`config.mk`:
```
export PLATFORM = asap7
export DESIGN_NAME = counter
export DESIGN_NICKNAME = d
export VERILOG_FILES = /design/src/rtl/counter.sv
export SDC_FILE = /design/constraint.sdc
export NUM_CORES = 1
export LEC_CHECK = 0
export BUFFER_PORTS_ARGS = -buffer_cell BUFx4_ASAP7_75t_R
export CORE_AREA = 1 1 5.1 5.3
export CORNER = BC
export DETAILED_ROUTE_END_ITERATION = 10
export DIE_AREA = 0 0 6.1 6.3
export HOLD_SLACK_MARGIN = 15.0
export PLACE_DENSITY = 0.64
export SETUP_SLACK_MARGIN = 10.0
export SYNTH_ARGS = -nofsm -noshare
export SYNTH_HDL_FRONTEND = slang
export SYNTH_SLANG_ARGS = --single-unit
```
`constraint.sdc`:
```
# times in ps, capacitances in fF
create_clock -name clk -period 170 [get_ports clk]
set_clock_uncertainty 15 [all_clocks]
set_input_delay 34 -clock clk [delete_from_list [all_inputs] [get_ports clk]]
set_output_delay 34 -clock clk [all_outputs]
set_load 5 [all_outputs]
```
`src/rtl/counter.sv`:
```
// ---------------------------------------------------------------------------
// counter
//   Free-running modulo-N up-counter. With the default N=10 it is a decimal
//   digit counter suitable for cascading into timebase or display chains.
//   The count sequence is 0,1,...,N-1,0,... with one step per rising clock
//   edge; there is no enable and no stall.
//
// Parameters
//   N      modulus, legal range 2 .. 2**WIDTH
//   WIDTH  width of the count; 2**WIDTH must be >= N
//
// Ports
//   clk    rising-edge clock
//   rst    asynchronous reset, active low (0 = reset asserted)
//   count  current count, registered
//   tc     terminal count, high while count == N-1 (decoded from count)
//   carry  registered one-cycle pulse in the cycle after count wraps N-1 -> 0
//   err    sticky illegal-state flag (count seen >= N), cleared only by reset
//   seg    active-high 7-segment pattern {g,f,e,d,c,b,a}; blank above 9
//
// The first three ports are clk, rst, count so a positional hookup that only
// uses the counter value keeps working.
// ---------------------------------------------------------------------------
module counter #(
  parameter int N     = 10,
  parameter int WIDTH = 4
) (
  input  logic             clk,
  input  logic             rst,
  output logic [WIDTH-1:0] count,
  output logic             tc,
  output logic             carry,
  output logic             err,
  output logic [6:0]       seg
);

  // Reject moduli that cannot be represented or make no sense.
  if (N < 2 || WIDTH < 1 || (WIDTH < 31 && N > (1 << WIDTH))) begin : g_bad_params
    $error("counter: N must be in 2..2**WIDTH");
  end

  // Terminal value held as a WIDTH-bit constant so every compare and the
  // increment stay in WIDTH bits. When N == 2**WIDTH this is all ones.
  localparam logic [WIDTH-1:0] LAST = WIDTH'(N - 1);

  // The 7-segment lookup is indexed with at least four bits so narrow
  // counters can share the same table.
  localparam int VW = (WIDTH > 4) ? WIDTH : 4;

  // Segment patterns for 0..9; entries 10..15 are blank.
  localparam logic [6:0] SEG_TABLE [16] = '{
    7'h3F, 7'h06, 7'h5B, 7'h4F, 7'h66,
    7'h6D, 7'h7D, 7'h07, 7'h7F, 7'h6F,
    7'h00, 7'h00, 7'h00, 7'h00, 7'h00, 7'h00
  };

  logic [WIDTH-1:0] count_reg;
  logic             carry_reg;
  logic             err_reg;
  logic             illegal;
  logic [VW-1:0]    count_wide;

  // count > N-1 is the same as count >= N, and it can never be true when
  // N == 2**WIDTH, so no separate guard for the full-range case is needed.
  always_comb begin
    illegal = (count_reg > LAST);
  end

  // Main state update. An illegal value recovers to zero without a carry,
  // since no real wrap happened, and latches the error flag until reset.
  always_ff @(posedge clk or negedge rst) begin
    if (!rst) begin
      count_reg <= '0;
      carry_reg <= 1'b0;
      err_reg   <= 1'b0;
    end else if (illegal) begin
      count_reg <= '0;
      carry_reg <= 1'b0;
      err_reg   <= 1'b1;
    end else if (count_reg == LAST) begin
      count_reg <= '0;
      carry_reg <= 1'b1;
    end else begin
      count_reg <= count_reg + WIDTH'(1);
      carry_reg <= 1'b0;
    end
  end

  // Segment decode. Anything with bits above the low nibble is blank, and
  // the table itself blanks 10..15.
  always_comb begin
    count_wide = VW'(count_reg);
    if ((count_wide >> 4) == '0) begin
      seg = SEG_TABLE[count_wide[3:0]];
    end else begin
      seg = 7'h00;
    end
  end

  // count is forced to zero during reset, so tc is low and seg shows "0"
  // there without any extra gating.
  assign count = count_reg;
  assign tc    = (count_reg == LAST);
  assign carry = carry_reg;
  assign err   = err_reg;

endmodule

```
==> results of run 1 <==
[Yosys cell counts]
| cell type | count | area share (%) |
|---|---|---|
| INVx1 | 7 | 5.0 |
| AND2x2 | 6 | 8.5 |
| AO21x1 | 6 | 8.5 |
| DFFASRHQNx1 | 6 | 37 |
| NAND2x1 | 4 | 5.7 |
| OA21x2 | 4 | 6.6 |
| BUFx6f | 3 | 7.1 |
| OR3x1 | 3 | 4.2 |
| OA211x2 | 2 | 3.8 |
| AND3x1 | 1 | 1.4 |
| AO32x1 | 1 | 1.9 |
| BUFx3 | 1 | 1.4 |
| NOR2x1 | 1 | 1.4 |
| OR2x4 | 1 | 1.9 |
| TIEHIx1 | 1 | 0.71 |
| XNOR2x2 | 1 | 2.6 |
| XOR2x2 | 1 | 2.6 |
[logic make-up after synthesis]
family | after synthesis | synth area share, %
and+or+nand+nor | 16 | 23.1
other | 1 | 0.708
xor gates and xnor gates | 2 | 5.19
DFF | 6 | 36.8
AOI/OAI and AO/OA | 13 | 20.8
buffers and inverters | 11 | 13.4
[worst register-to-register path, stage delays in order (launching register included)]
cell and delay, ps:
DFFASRHQNx1 54, BUFx3 25, BUFx3 16, XNOR2x2 20, AND2x2 14
[through the flow]
step	util, %	total power [uW]	hold slack [ps]	instances
after global placement	58.0	39.5	20.5	108
after floorplan	-	37.9	2.10	54
after global routing	69.2	84.9	15.4	120
final	69.2	81.2	16.1	120
after detailed placement	58.0	39.5	20.3	108
after CTS	68.6	81.7	15.2	119
[repair_timing]
item,in CTS,in global routing
hold endpoints to repair,6,0
hold buffers,2,0
gates resized for setup,36,0
setup endpoints to repair,12,14
gates cloned,0,0
pin swaps,6,3
setup buffers,6,3
[power groups by stage]
stage	Combinational [uW]	Sequential (uW)	Clock (uW)
3_5_place_dp	2.89	36.6	0
6_report	4.00	36.1	41.1
2_1_floorplan	1.22	36.6	0
3_3_place_gp	2.90	36.6	0
5_1_grt	4.28	36.0	44.6
4_1_cts	3.90	36.0	41.7
[final cells by class]
cell class | count | share of cell area (%)
Timing Repair Buffer | 37 | 36.1
Tap cell | 30 | 7.71
Sequential cell | 6 | 20.1
Inverter | 7 | 3.47
Tie cell | 6 | 2.31
Multi-Input combinational cell | 31 | 28.4
Clock buffer | 3 | 1.93
[layer usage]
| metal | vias up | part of all wire (%) | GRT usage [%] |
|---|---|---|---|
| M2 | 300 | 32 | 9.19 |
| M1 | 232 | - | - |
| M6 | 0 | 0 | 0 |
| M5 | 0 | 6.7 | 3.26 |
| M7 | - | 0 | 0 |
| M4 | 16 | 6.0 | 0.803 |
| M3 | 35 | 54 | 10.7 |
[final timing paths]
kind                                      end                from  slack [ps]  depth (start not counted)
min in group clk              err$_DFFE_PN0N_     err$_DFFE_PN0N_          23                          1
min reg2reg                   err$_DFFE_PN0N_     err$_DFFE_PN0N_          23                          1
max reg2reg                count[2]$_DFF_PN0_  count[2]$_DFF_PN0_          13                          4
min                        count[2]$_DFF_PN0_                 rst          16                          3
max                                    seg[0]  count[2]$_DFF_PN0_         -47                          4
max in group asynchronous     err$_DFFE_PN0N_                 rst         113                          3
==> impl_metrics.toml, run 1 <==
[run_status]
outcome = "finished, violations left"
violations = "negative setup slack"

[clocking]
tritoncts = "done"
cts_buffer_depth = 2
cts_root_buf = "BUFx2"
cts_sinks = 6
cts-buffers-inserted = 3
clk_latency_ps = 26
clkTransAtPathRegs_ps = 9
htreeDepth = 1

[floorplan]
start_util_pct = 37.7
dieArea_sq_um = 38.4
core_sq_um = 16.4
die_w_um = 6.10
rows = 15
die_h_um = 6.30
ios = 16

[yosys]
yosysSeqAreaShare_pct = 36.8
yosysWarnings = 1
synthDistinctLibCells = 17
syn_inst = 49
syn_area_sq_um = 6.18
ys_ff_latch = 6
syn-mean-instance-area_sq_um = 0.126

[detailed_routing]
wl_m4_um = 8
vias = 583
wl_per_cell_um = 1.12
drtPass1Iterations = 2
dr.first_iter.drc_count = 3
ant_nets = 0
wl_m2_um = 43
routed_wl_um = 134
remaining_drc_errors = 0
vias_per_cell = 4.86
route.m3.wl_um = 73

[critical_path]
path_buf_inv = 2
path_cells = "BUFx3 -> AO21x1 -> OA211x2 -> BUFx6f"
cp-end-kind = "output pin"
critPathMaxFanout = 6
crit_family = "flip-flops"
max_stage_delay_ps = 54
crit_required_ps = 121
crit_type = "flip-flop to output pin"
start_kind = "flip-flop"
crit_slowest_cell = "DFFASRHQNx1"
arrival_ps = 168

[pwr]
p_int_uw = 60.9
power.leakage_uw = 0.0114
comb_power_share_pct = 4.9
seqPwrFrac_pct = 44.4
peakVddDrop_v = 0.00147
switchingPower_uw = 20.3
p_sw_share_pct = 25.0
power_density_nw_per_um2 = 7160
p_clk_share_pct = 50.7

[finish]
diodes = 0
final_cell_mix = "BUFx3, BUFx6f, DFFASRHQNx1, TIEHIx1"
final_area_sq_um = 11.3
seq_area_sq_um = 2.27
layout_commonest_cell = "BUFx3"
largest_reg_flops = 4
n_fill_cell = 92
drive_gt1_share_pct = 66.7
syn_to_final_growth_pct = 83.5
multi_input_area_sq_um = 3.22
fin_nets = 94

[global_route]
gr-total-overflow = 0
grt_pass1_vias = 570
grt_pass1_wl_um = 238
grt_max_degree = 10
grt_usage_pct = 4.95

[place]
routabilityCongestion = 0.462
place_ws_ps = -22.3
dpl.hpwl_um = 96.8
io_buffers = 15
dpl_cell_area_sq_um = 9.51

[timing]
post-route-min-period_ps = 217
fin_crit_sh_pct = 127
rsz0062_at_grt = "yes"
setup_tns_ps = -330
worst_pin_slew_ps = 39.1
setup_slack_ps = -46.6
hold_violations = 0
fmax_ghz = 4.62
slew_headroom_pct = 87.8
setup_viol = 11
drv_slew = 0

[worst_hold_path]
min_path_type = "primary input to asynchronous set/reset pin"

[run]
maxCapViolCount = 0
Power figures use the tool's default switching activity.
==> run 2, diff against run 1 <==
PLACE_DENSITY = 0.61   (was 0.64)
REMOVE_ABC_BUFFERS = 1   (was default)
clock period = 210 ps   (was 170 ps; I/O delays follow)
==> impl_metrics.toml, run 2 (synthesis gave the netlist of run 1 again) <==
[run_status]
outcome = "finished, violations left"
violations = "negative setup slack"

[floorplan]
die_h_um = 6.30
die_w_um = 6.10
dieArea_sq_um = 38.4
rows = 15
ios = 16
core_sq_um = 16.4
start_util_pct = 37.7

[clocking]
clkTransAtPathRegs_ps = 9
htreeDepth = 1
cts_root_buf = "BUFx2"
tritoncts = "done"
cts_buffer_depth = 2
clk_latency_ps = 26
cts-buffers-inserted = 3
cts_sinks = 6

[critical_path]
crit_path_end = "seg[0]"
cp-end-kind = "output pin"
cp-startpoint = "count[0]$_DFF_PN0_"
start_kind = "flip-flop"
arrival_ps = 166
critPathMaxFanout = 5
crit_required_ps = 153
reg2reg_from = "count[2]$_DFF_PN0_"
rr_worst_depth = 5
reg2reg_slack_ps = 51
r2r_end = "count[2]$_DFF_PN0_"
crit_type = "flip-flop to output pin"

[pwr]
power_density_nw_per_um2 = 6090
peakVddDrop_v = 0.00174
power.leakage_uw = 0.0106

[global_route]
grt_pass1_wl_um = 228
gr-total-overflow = 0
grt_max_degree = 9
grt_usage_pct = 4.82
grt_pass1_vias = 548

[finish]
fin_nets = 92
drive_gt1_share_pct = 63.6
final_cell_mix = "BUFx3, BUFx6f"
diodes = 0
syn_to_final_growth_pct = 77.6
final_area_sq_um = 11.0
layout_commonest_cell = "BUFx3"
n_fill_cell = 102
final_util_pct = 66.9
largest_reg_flops = 4

[place]
place_ws_ps = 9.42
io_buffers = 15
dpl_cell_area_sq_um = 9.10
routabilityCongestion = 0.490
dpl.hpwl_um = 96.8

[detailed_routing]
dr.first_iter.drc_count = 0
drtPass1Iterations = 1
remaining_drc_errors = 0
ant_nets = 0
wl_per_cell_um = 1.15
vias = 578
routed_wl_um = 136
vias_per_cell = 4.90

[timing]
setup_slack_ps = -12.7
setup_viol = 8
drv_slew = 0
rsz0062_at_grt = "yes"
hold_violations = 0
fin_crit_sh_pct = 106
worst_pin_slew_ps = 41.2
fmax_ghz = 4.49
post-route-min-period_ps = 223
slew_headroom_pct = 87.1

[worst_hold_path]
min_path_cells = 1
min_path_type = "flip-flop to flip-flop"

[run]
maxCapViolCount = 0
## run 2: cell count changes in the layout (fill, tap and decap cells not counted)
| cell | change |
|---|---|
| BUFx6f | -2 |
| BUFx3 | -3 |
| AND2x4 | -1 |
| OR2x6 | -1 |
| INVx1 | +3 |
| NOR2x2 | +1 |
| INVx3 | -1 |
| AND2x2 | +1 |
| BUFx4 | +3 |
| NOR2x1 | -1 |
| INVx2 | -2 |
| OR2x4 | +1 |
## run 2: how the worst min path moves through the flow
stage	startpoint	end	slack (ps)
final	err$_DFFE_PN0N_	err$_DFFE_PN0N_	23
after global routing	rst	carry$_DFF_PN0_	23
after CTS	err$_DFFE_PN0N_	err$_DFFE_PN0N_	23
after detailed placement	err$_DFFE_PN0N_	err$_DFFE_PN0N_	23
after global placement	err$_DFFE_PN0N_	err$_DFFE_PN0N_	22
after floorplan	rst	carry$_DFF_PN0_	10
## run 2: power by group
group | leakage, uW | internal, uW | switching (uW)
Clock | 0.000130 | 19.0 | 15.5
Sequential | 0.000686 | 29.1 | 0
Combinational | 0.00983 | 1.21 | 2.04
Total | 0.0106 | 49.3 | 17.5
## run 2: layout make-up
class                      count  area [sq um]  share of cell area (%)
clock buffer                   3         0.219                    1.99
tap                           30         0.875                    7.97
timing repair buffer          35          3.85                    35.1
multi-input combinational     31          3.16                    28.8
sequential                     6          2.27                    20.7
inverter                       7         0.335                    3.05
tie                            6         0.262                    2.39
## run 2: what timing repair did
item	CTS	global route
gates resized for setup	22	3
pin swaps	7	2
endpoints found under the hold margin	6	0
setup endpoints to repair	8	10
hold buffers	2	0
setup buffers	8	3
## run 2: layer usage
metal  up-vias  wire length [um]  GRT usage (%)
M1         228                 -              -
M2         309                45           8.99
M3          29                72           9.68
M4          12                14           3.33
M5           0                 4           1.63
M6           0                 0              0
M7           -                 0              0
## run 2: critical path, cell delays in order (launching register included)
cell and delay [ps]:
DFFASRHQNx1 54, BUFx3 21, OR3x1 20, OA211x2 27, BUFx6f 15
## run 2: through the flow
step	power (uW)	hold slack, ps	setup TNS [ps]	cells
after global routing	68.3	23.3	-90.4	118
final	66.9	23.3	-54.4	118
after detailed placement	32.0	23.0	0	103
after floorplan	30.6	10.1	-1.29	50
after CTS	66.3	23.2	-45.1	116
after global placement	32.0	22.3	0	103
==> run 3, diff against run 2 <==
ABC_AREA = 1   (was default)
PLACE_DENSITY = 0.62   (was 0.61)
==> impl_metrics.toml, run 3 <==
[finish]
drive_gt1_share_pct = 62.5
layout_commonest_cell = "BUFx3"
syn_to_final_growth_pct = 81.0
final_cells = 118
final_util_pct = 69.5
final_area_sq_um = 11.4
n_fill_cell = 90
diodes = 0
fin_nets = 92
final_cell_mix = "BUFx3, BUFx6f, AOI21x1, BUFx4"
largest_reg_flops = 4

[clocking]
cts_root_buf = "BUFx2"
clk_latency_ps = 26
cts-buffers-inserted = 3
tritoncts = "done"
clkTransAtPathRegs_ps = 9
htreeDepth = 1
cts_buffer_depth = 2
cts_sinks = 6

[detailed_routing]
vias_per_cell = 4.69
routed_wl_um = 151
vias = 554
ant_nets = 0
remaining_drc_errors = 0
dr.first_iter.drc_count = 14
wl_per_cell_um = 1.28
drtPass1Iterations = 2

[critical_path]
start_kind = "flip-flop"
max_stage_delay_ps = 42
crit_required_ps = 153
path_cells = "BUFx3 -> XOR2x2 -> NAND2x1 -> AOI21x1 -> BUFx6f"
critPathMaxFanout = 5
crit_type = "flip-flop to output pin"
arrival_ps = 154
crit_slowest_cell = "DFFASRHQNx1"
cp-end-kind = "output pin"

[global_route]
grt_pass1_vias = 520
grt_max_degree = 7
grt_pass1_wl_um = 242
grt_usage_pct = 5.21
gr-total-overflow = 0

[floorplan]
rows = 15
core_sq_um = 16.4
die_w_um = 6.10
ios = 16
dieArea_sq_um = 38.4
start_util_pct = 38.4
die_h_um = 6.30

[timing]
hold_violations = 0
slew_headroom_pct = 89.1
drv_slew = 0
setup_viol = 2
fin_crit_sh_pct = 100
worst_pin_slew_ps = 34.8
post-route-min-period_ps = 211
rsz0062_at_grt = "yes"
setup_slack_ps = -0.606
fmax_ghz = 4.75

[place]
dpl_cell_area_sq_um = 8.84
place_ws_ps = 18.5
io_buffers = 15
routabilityCongestion = 0.476
dp_cells = 96
dpl.hpwl_um = 94.3

[yosys]
synth_most_common_cell = "AOI21x1"
async_flop_share_pct = 100
synthTopCellsByCount = "AOI21x1, DFFASRHQNx1, NAND2x1"
yosysWarnings = 1
synth_top_area_share_pct = 36.1
synthDistinctLibCells = 19
ys.flop_type = "DFFASRHQNx1"
syn_area_sq_um = 6.30
syn_inst = 45
ys_ff_latch = 6
syn-mean-instance-area_sq_um = 0.140
ys_top_cells_by_area = "DFFASRHQNx1, AOI21x1, BUFx6f"
yosysSeqAreaShare_pct = 36.1
yosys.area.top_type = "DFFASRHQNx1"

[pwr]
power_density_nw_per_um2 = 5820
finalPower_uw = 66.4
power.leakage_uw = 0.0108
peakVddDrop_v = 0.00160

[worst_hold_path]
min_path_type = "primary input to asynchronous set/reset pin"

[run]
maxCapViolCount = 0

[run_status]
violations = "negative setup slack"
outcome = "finished, violations left"
==> run 3: cell types whose count changed after synthesis, moves of 2 or more <==
cell     previous run  this run
INVx4               0         2
OA21x2              4         1
OA211x2             2         0
AO21x1              6         3
AND2x2              6         1
OR3x1               3         0
AOI21x1             0         7
INVx1               7         3
NOR2x1              1         4
==> run 3: critical path: cells and delay by family (launching register included) <==
kind / cells / cell delay (ps)
flip-flops: 1 / 42
buffers and inverters: 2 / 37
XOR/XNOR: 1 / 28
AO/OA/AOI/OAI: 1 / 11
AND/OR/NAND/NOR: 1 / 8
==> run 3: worst paths after layout <==
path / start / end / slack [ps] / cells past startpoint
min in group clk: err$_DFFE_PN0N_ / err$_DFFE_PN0N_ / 32 / 2
max in group asynchronous: rst / count[0]$_DFF_PN0_ / 144 / 3
min reg2reg: err$_DFFE_PN0N_ / err$_DFFE_PN0N_ / 32 / 2
min: rst / count[2]$_DFF_PN0_ / 24 / 3
max reg2reg: count[1]$_DFF_PN0_ / count[0]$_DFF_PN0_ / 52 / 6
max: count[1]$_DFF_PN0_ / seg[3] / -0.6 / 5
==> run 3: cell type report <==
cell class              instances  area [sq um]  share of cell area (%)
inverters                       7         0.437                    3.84
multi-input cells              28          3.30                    28.9
flip-flops and latches          6          2.27                    19.9
tie cells                       6         0.262                    2.30
well taps                      30         0.875                    7.67
repair buffers                 38          4.04                    35.4
clock buffers                   3         0.219                    1.92
==> run 3: where the power goes <==
| group | total [uW] | switching, uW | internal, uW |
|---|---|---|---|
| Clock | 33.9 | 15.0 | 18.9 |
| Combinational | 3.29 | 2.08 | 1.21 |
| Sequential | 29.2 | 0 | 29.2 |
==> run 3: timing repair <==
| item | in CTS | in global routing |
|---|---|---|
| cloned | 0 | 0 |
| endpoints found under the setup margin | 8 | 8 |
| pin swaps | 4 | 8 |
| resized for setup | 17 | 5 |
| hold endpoints to repair | 6 | 0 |
| setup buffers | 12 | 5 |
| hold buffers | 2 | 0 |
==> run 3: kinds of logic (layout without fill, tap and decap cells) <==
group                     count (synthesis)  in the layout  share of synthesized area (%)
and+or+nand+nor                          14             14                           23.6
AOI/OAI and AO/OA                        12             12                           20.6
buffers and inverters                    10             48                           13.9
DFF                                       6              6                           36.1
xor gates and xnor gates                  2              2                           5.09
other                                     1              6                          0.694
==> run 3: stage by stage <==
step           hold slack, ps  TNS (ps)
6_report                 24.4    -0.739
5_1_grt                  23.5     -16.7
4_1_cts                  24.1         0
3_5_place_dp             29.2         0
3_3_place_gp             28.9         0
2_1_floorplan            10.1         0
==> run 3: per-layer routing <==
layer | up-vias | track usage [%] | routed length (um)
M1 | 218 | - | -
M3 | 38 | 10.9 | 85
M7 | - | 0 | 0
M6 | 0 | 0 | 0
M5 | 0 | 1.20 | 3
M4 | 10 | 3.78 | 15
M2 | 288 | 9.53 | 47
